File: src/rtl/apb4_pkg.sv
// Shared types and helpers for the APB4 register-bank completer.
// Latency: n/a (types and constant functions only).
// Backpressure: n/a.
package apb4_pkg;

  // Transfer phase as seen by the completer.
  typedef enum logic [1:0] {
    IDLE   = 2'd0,
    SETUP  = 2'd1,
    WAIT   = 2'd2,
    ACCESS = 2'd3
  } apb_state_e;

  // Width of the wait-state down-counter (up to 15 wait cycles).
  localparam int WAIT_CNT_W = 4;

  // Number of byte lanes on a data bus of width dw.
  function automatic int strb_w(input int dw);
    return dw / 8;
  endfunction

  // Number of byte-offset address bits below the word index.
  function automatic int addr_lsb(input int dw);
    return $clog2(dw / 8);
  endfunction

endpackage

File: src/rtl/apb4_strb_merge.sv
// Byte-lane merge: each lane takes the write data when its strobe is set, else keeps the old value.
// Latency: combinational, zero cycles.
// Backpressure: none; pure function of its inputs.
//
// Ports:
//   old_dat  current register contents
//   wr_dat   incoming write data
//   strb     per-byte write enables
//   new_dat  merged result
module apb4_strb_merge
  import apb4_pkg::*;
#(
  parameter int DATA_WIDTH = 32
) (
  input  logic [DATA_WIDTH-1:0]           old_dat,
  input  logic [DATA_WIDTH-1:0]           wr_dat,
  input  logic [strb_w(DATA_WIDTH)-1:0]   strb,
  output logic [DATA_WIDTH-1:0]           new_dat
);

  always_comb begin
    new_dat = old_dat;
    for (int b = 0; b < strb_w(DATA_WIDTH); b++) begin
      if (strb[b]) begin
        new_dat[b*8 +: 8] = wr_dat[b*8 +: 8];
      end
    end
  end

endmodule

File: src/rtl/apb4_slave_regbank.sv
// APB4 completer fronting NUM_REGS word registers with byte strobes, read-only slots and PSLVERR.
// Latency: 2 + WAIT_STATES cycles per transfer (setup, WAIT_STATES wait cycles, one ready cycle).
// Backpressure: PREADY is held low for WAIT_STATES access-phase cycles; dropping PSEL aborts cleanly.
//
// Ports:
//   PCLK, PRESET                    clock and asynchronous active-high reset
//   PSEL, PENABLE, PWRITE, PADDR,
//   PWDATA, PSTRB                   APB4 requester signals
//   PRDATA, PREADY, PSLVERR         registered APB4 completer responses
//   reg_q                           flattened RW register contents (RO slots read as 0)
//   ro_in                           hardware values returned for read-only slots
module apb4_slave_regbank
  import apb4_pkg::*;
#(
  parameter int                    ADDR_WIDTH  = 32,
  parameter int                    DATA_WIDTH  = 32,
  parameter int                    NUM_REGS    = 16,
  parameter logic [ADDR_WIDTH-1:0] BASE_ADDR   = '0,
  parameter int                    WAIT_STATES = 0,
  parameter logic [NUM_REGS-1:0]   RO_MASK     = '0
) (
  input  logic                           PCLK,
  input  logic                           PRESET,
  input  logic                           PSEL,
  input  logic                           PENABLE,
  input  logic                           PWRITE,
  input  logic [ADDR_WIDTH-1:0]          PADDR,
  input  logic [DATA_WIDTH-1:0]          PWDATA,
  input  logic [strb_w(DATA_WIDTH)-1:0]  PSTRB,
  output logic [DATA_WIDTH-1:0]          PRDATA,
  output logic                           PREADY,
  output logic                           PSLVERR,
  output logic [NUM_REGS*DATA_WIDTH-1:0] reg_q,
  input  logic [NUM_REGS*DATA_WIDTH-1:0] ro_in
);

  localparam int SW    = strb_w(DATA_WIDTH);
  localparam int LSB   = addr_lsb(DATA_WIDTH);
  localparam int IDX_W = (NUM_REGS > 1) ? $clog2(NUM_REGS) : 1;

  apb_state_e                state;
  logic [WAIT_CNT_W-1:0]     cnt;
  logic [IDX_W-1:0]          lat_idx;
  logic                      lat_write;
  logic                      lat_err;
  logic [DATA_WIDTH-1:0]     lat_wdata;
  logic [SW-1:0]             lat_strb;
  logic [DATA_WIDTH-1:0]     regs   [NUM_REGS];
  logic [DATA_WIDTH-1:0]     ro_arr [NUM_REGS];

  // ---------------- address decode of the live bus (setup phase) ----------------
  // One extra bit on the subtraction: its borrow flags PADDR below BASE_ADDR.
  logic [ADDR_WIDTH:0]   diff;
  logic [ADDR_WIDTH-1:0] word_off;
  logic [IDX_W-1:0]      bus_idx;
  logic                  misalign;
  logic                  below;
  logic                  out_range;
  logic                  bus_err;

  assign diff      = {1'b0, PADDR} - {1'b0, BASE_ADDR};
  assign below     = diff[ADDR_WIDTH];
  assign word_off  = diff[ADDR_WIDTH-1:0] >> LSB;
  assign bus_idx   = word_off[IDX_W-1:0];
  assign misalign  = (PADDR & ADDR_WIDTH'(SW - 1)) != '0;
  assign out_range = word_off >= ADDR_WIDTH'(NUM_REGS);
  assign bus_err   = misalign | below | out_range | (PWRITE & ~out_range & RO_MASK[bus_idx]);

  // ---------------- read data for the edge that enters ACCESS ----------------
  // With no wait states the response is formed straight from the setup-phase bus;
  // otherwise from the values latched when the setup phase was seen.
  logic [IDX_W-1:0]      rd_idx;
  logic                  rd_err;
  logic                  rd_wr;
  logic [DATA_WIDTH-1:0] rd_dat;

  always_comb begin
    rd_idx = lat_idx;
    rd_err = lat_err;
    rd_wr  = lat_write;
    if (state == IDLE) begin
      rd_idx = bus_idx;
      rd_err = bus_err;
      rd_wr  = PWRITE;
    end
    rd_dat = '0;
    if (!rd_err && !rd_wr) begin
      rd_dat = RO_MASK[rd_idx] ? ro_arr[rd_idx] : regs[rd_idx];
    end
  end

  // ---------------- single commit path ----------------
  logic [DATA_WIDTH-1:0] merged;

  apb4_strb_merge #(.DATA_WIDTH(DATA_WIDTH)) u_merge (
    .old_dat (regs[lat_idx]),
    .wr_dat  (lat_wdata),
    .strb    (lat_strb),
    .new_dat (merged)
  );

  for (genvar i = 0; i < NUM_REGS; i++) begin : g_slot
    assign ro_arr[i]                        = ro_in[i*DATA_WIDTH +: DATA_WIDTH];
    assign reg_q[i*DATA_WIDTH +: DATA_WIDTH] = RO_MASK[i] ? '0 : regs[i];
  end

  // ---------------- transfer FSM ----------------
  // SETUP is the first access-phase cycle after capture when waits are inserted;
  // cnt holds the wait cycles still to serve, including the current one.
  always_ff @(posedge PCLK or posedge PRESET) begin
    if (PRESET) begin
      state     <= IDLE;
      cnt       <= '0;
      lat_idx   <= '0;
      lat_write <= 1'b0;
      lat_err   <= 1'b0;
      lat_wdata <= '0;
      lat_strb  <= '0;
      PRDATA    <= '0;
      PREADY    <= 1'b0;
      PSLVERR   <= 1'b0;
      for (int i = 0; i < NUM_REGS; i++) begin
        regs[i] <= '0;
      end
    end else begin
      // Responses are single-cycle pulses; they are only raised on entry to ACCESS.
      PRDATA  <= '0;
      PREADY  <= 1'b0;
      PSLVERR <= 1'b0;
      case (state)
        IDLE: begin
          // PENABLE without a preceding setup phase is ignored here.
          if (PSEL && !PENABLE) begin
            lat_idx   <= bus_idx;
            lat_write <= PWRITE;
            lat_err   <= bus_err;
            lat_wdata <= PWDATA;
            lat_strb  <= PSTRB;
            if (WAIT_STATES == 0) begin
              state   <= ACCESS;
              PREADY  <= 1'b1;
              PSLVERR <= rd_err;
              PRDATA  <= rd_dat;
            end else begin
              state <= SETUP;
              cnt   <= WAIT_CNT_W'(WAIT_STATES);
            end
          end
        end
        SETUP, WAIT: begin
          if (!PSEL) begin
            state <= IDLE;
            cnt   <= '0;
          end else if (cnt == WAIT_CNT_W'(1)) begin
            state   <= ACCESS;
            cnt     <= '0;
            PREADY  <= 1'b1;
            PSLVERR <= rd_err;
            PRDATA  <= rd_dat;
          end else begin
            state <= WAIT;
            cnt   <= cnt - WAIT_CNT_W'(1);
          end
        end
        ACCESS: begin
          // Commit only if the requester is still in the access phase.
          if (PSEL && PENABLE && lat_write && !lat_err) begin
            regs[lat_idx] <= merged;
          end
          state <= IDLE;
        end
        default: state <= IDLE;
      endcase
    end
  end

endmodule
File: config.mk
export PLATFORM = asap7
export DESIGN_NAME = apb4_slave_regbank
export DESIGN_NICKNAME = d
export VERILOG_FILES = /design/src/rtl/apb4_pkg.sv /design/src/rtl/apb4_strb_merge.sv /design/src/rtl/apb4_slave_regbank.sv
export SDC_FILE = /design/constraint.sdc
export NUM_CORES = 2
export LEC_CHECK = 0
export ABC_AREA = 0
export BUFFER_PORTS_ARGS = -buffer_cell BUFx2_ASAP7_75t_R
export CORE_MARGIN = 0.5
export CORE_UTILIZATION = 25
export CORNER = BC
export DETAILED_ROUTE_END_ITERATION = 6
export GPL_TIMING_DRIVEN = 0
export SYNTH_ARGS = -nofsm -noshare
export SYNTH_HDL_FRONTEND = slang
export SYNTH_SLANG_ARGS = --single-unit
File: constraint.sdc
# times in ps, capacitances in fF
create_clock -name PCLK -period 1590 [get_ports PCLK]
set_input_delay 79.5 -clock PCLK [delete_from_list [all_inputs] [get_ports PCLK]]
set_output_delay 79.5 -clock PCLK [all_outputs]
set_load 2 [all_outputs]
==> results.cfg <==
[status]
status = complete, no violations

[timing]
slew_headroom_pct = 65.64
worstMarginPinSlew_ps = 110.0
finalCritPeriodShare_pct = 20.81
hold_viol_final = 0
min_period_ps = 330.8
fin_ws_ps = 1259
slew_violations = 0
clock.fmax_mhz = 3023
setup_tns_ps = 0
finalSetupViolCount = 0
rsz0062_at_grt = false
fin_worst_skew_ps = 10.28

[setup_path]
worstPathArrival_ps = 394
critPathCaptureType = register
ff2ff_setup_slack_ps = 1259
path_max_fanout = 10
cpPeakStageDelay_ps = 44
cp_slowest_cell = OR5x1
r2r_cells = 8
timing.critical_path.from = lat_idx[0]$_DFFE_PP0P_
cp_common_cell = BUFx2
reg2reg_to = reg_q[165]$_DFFE_PP0P_
crit_path_end = reg_q[165]$_DFFE_PP0P_
crit_chain = BUFx2, AND3x1, BUFx2, OA211x2, OR5x1, OA22x2, BUFx6f, AO21x1
cp-start-kind = register
path_class = reg -> reg
cp.required_ps = 1653
r2r_start = lat_idx[0]$_DFFE_PP0P_

[clock_tree]
clockBufferDepth = 3
insertion_delay_ps = 74
cts_buffers = 35
post_cts_resize_count = 0
cts_num_sinks = 594
htree_levels = 2
postCtsHoldBufs = 0
cts_tree = done
cts_setup_buffers = 0
cts_root_buf = BUFx16f
clk_pin_slew_ps = 16

[route]
drt-initial-drc-count = 1346
antenna_left = 0
firstDrtPassIters = 7
route.vias.total = 50720
viasPerCell = 8.808
drc = 0
wl_per_cell_um = 4.731
routed_wl_um = 27250

[floorplan]
die_y_um = 47.31
start_util_pct = 25.12
io_pins = 1131
core.rowCount = 171
die-area_sq_um = 2238
dieWidth_um = 47.31
core_area_sq_um = 2134

[place]
io_buffers = 617
routabilityCongestion = 0.6645
dp_hpwl_um = 21370
place_area_sq_um = 623.6
post-place-ws_ps = 1286

[synthesis]
syn-cell-area_sq_um = 536.0
ys_seq_area_share_pct = 42.01
syn_inst = 4046
ys_ff_latch = 594
avgSynthCellArea_sq_um = 0.1325
yosysUniqueCellTypes = 33
yosysWarnings = 1

[final_layout]
multi_input_area_sq_um = 252.3
seq_area_sq_um = 225.2
postLayoutCellArea_sq_um = 643.2
final_common_cell = BUFx2
final_cell_mix = BUFx2, AO21x1, DFFASRHQNx1, TIEHIx1, INVx1
drive_above_1_share_pct = 28.70
area_growth_pct = 19.99
antennaDiodeCount = 0
finalNetCount = 5891
fill_cells = 9999

[power_and_ir_drop]
p_sw_share_pct = 46.94
p_leak_nw = 394.2
p_int_mw = 1.385
comb_power_share_pct = 58.0
clkPwrFrac_pct = 21.7
vdd_ir_drop_max_mv = 1.685
power.switching_mw = 1.226
powerDensity_nw_per_um2 = 4060
pwr-share-seq_pct = 20.3

[global_routing]
grt_remaining_overflow = 0
grt_pass1_wl_um = 34450
track_usage_pct = 13.98
grt_start_max_net_pins = 61
first_global_vias = 40180

[flow_run]
maxCapViolCount = 0

[hold_path]
holdCritPathClass = in -> async
power groups by stage:
stage          combinational, mW  sequential (mW)  clock, mW
2_1_floorplan               1.06            0.584          0
3_3_place_gp                1.44            0.603          0
3_5_place_dp                1.45            0.542          0
4_1_cts                     1.45            0.530      0.560
5_1_grt                     1.51            0.530      0.578
6_report                    1.52            0.529      0.567
critical path: cells and delay by family, from the launching register on:
family	cells	cell delay, ps
compound gates	3	95
buf+inv	3	87
simple gates	2	77
flops	1	42
stage by stage:
step / cells / utilization (%) / total power [mW] / hold slack [ps]
2_1_floorplan: 4639 / - / 1.643 / 40.18
3_3_place_gp: 5684 / 29.03 / 2.042 / 41.73
3_5_place_dp: 5697 / 29.22 / 1.989 / 42.53
4_1_cts: 5759 / 30.14 / 2.542 / 19.11
5_1_grt: 5759 / 30.14 / 2.616 / 23.58
6_report: 5759 / 30.14 / 2.612 / 26.42
cells in the mapped netlist:
cell type	n	area share (%)
OR4x1	68	1.3
INVx4	2	0.033
OA21x2	76	1.4
AND3x2	1	0.019
NAND2x2	2	0.054
BUFx3	68	1.1
AND3x1	240	3.9
AOI21x1	1	0.022
OR3x1	10	0.16
BUFx12f	9	0.44
AND4x1	1	0.019
DFFASRHQNx1	594	42
AOI22x1	1	0.027
OA22x2	32	0.87
BUFx4f	4	0.087
AO32x1	6	0.13
OR2x2	46	0.75
BUFx2	251	3.4
AOI211x1	225	7.3
OR5x1	33	0.72
AO221x1	2	0.054
OAI22x1	2	0.054
AO21x1	644	11
NAND2x1	235	3.8
OA211x2	259	5.6
TIEHIx1	1	0.0082
XOR2x1	1	0.033
BUFx6f	37	1.0
NOR2x1	551	9.0
AND2x2	21	0.34
INVx1	592	4.8
AO22x2	29	0.79
AND5x1	2	0.044
flip-flops by register name, indices dropped and copies added (netlist names):
| name | cells |
|---|---|
| PREADY | 1 |
| cnt | 4 |
| lat_strb | 4 |
| lat_err | 1 |
| PRDATA | 32 |
| reg_q | 512 |
| state | 2 |
| lat_write | 1 |
| lat_idx | 4 |
| lat_wdata | 32 |
| PSLVERR | 1 |
routing by layer:
metal  routed length (um)  global-route usage (%)  up-vias
M4                   5238                   8.815      901
M3                  12340                   26.97     6145
M6                     23                       0        6
M5                   1496                   4.553       44
M7                     15                 0.05206        -
M2                   8131                   28.56    28170
M1                      -                       -    15460
cell type report:
class,instances,area share [%]
clock buffer,49,2.750
sequential,594,35.01
clock inverter,13,0.2924
multi-input combinational,2488,39.22
inverter,594,4.057
tap,428,1.940
buffer,369,5.048
tie,594,4.039
timing repair buffer,630,7.641
how the worst min path moves through the flow:
stage / startpoint / endpoint / slack [ps] / cells past startpoint
2_1_floorplan: cnt[3]$_DFFE_PP0P_ / cnt[3]$_DFFE_PP0P_ / 40 / 1
3_3_place_gp: cnt[3]$_DFFE_PP0P_ / cnt[3]$_DFFE_PP0P_ / 42 / 1
3_5_place_dp: cnt[3]$_DFFE_PP0P_ / cnt[3]$_DFFE_PP0P_ / 43 / 1
4_1_cts: PRESET / reg_q[202]$_DFFE_PP0P_ / 19 / 3
5_1_grt: PRESET / reg_q[234]$_DFFE_PP0P_ / 24 / 3
6_report: PRESET / reg_q[202]$_DFFE_PP0P_ / 26 / 3
kinds of logic (layout without fill, tap and decap cells):
kind of cell    Yosys count  count (layout)  share of synthesized area, %
other cells               1             594                      0.008160
buf+inv                 963            1655                         10.92
simple gates           1210            1210                         20.15
xor+xnor                  1               1                       0.03264
flops                   594             594                         42.01
compound gates         1277            1277                         26.88
Note: power is estimated with default switching activity, not from simulation.
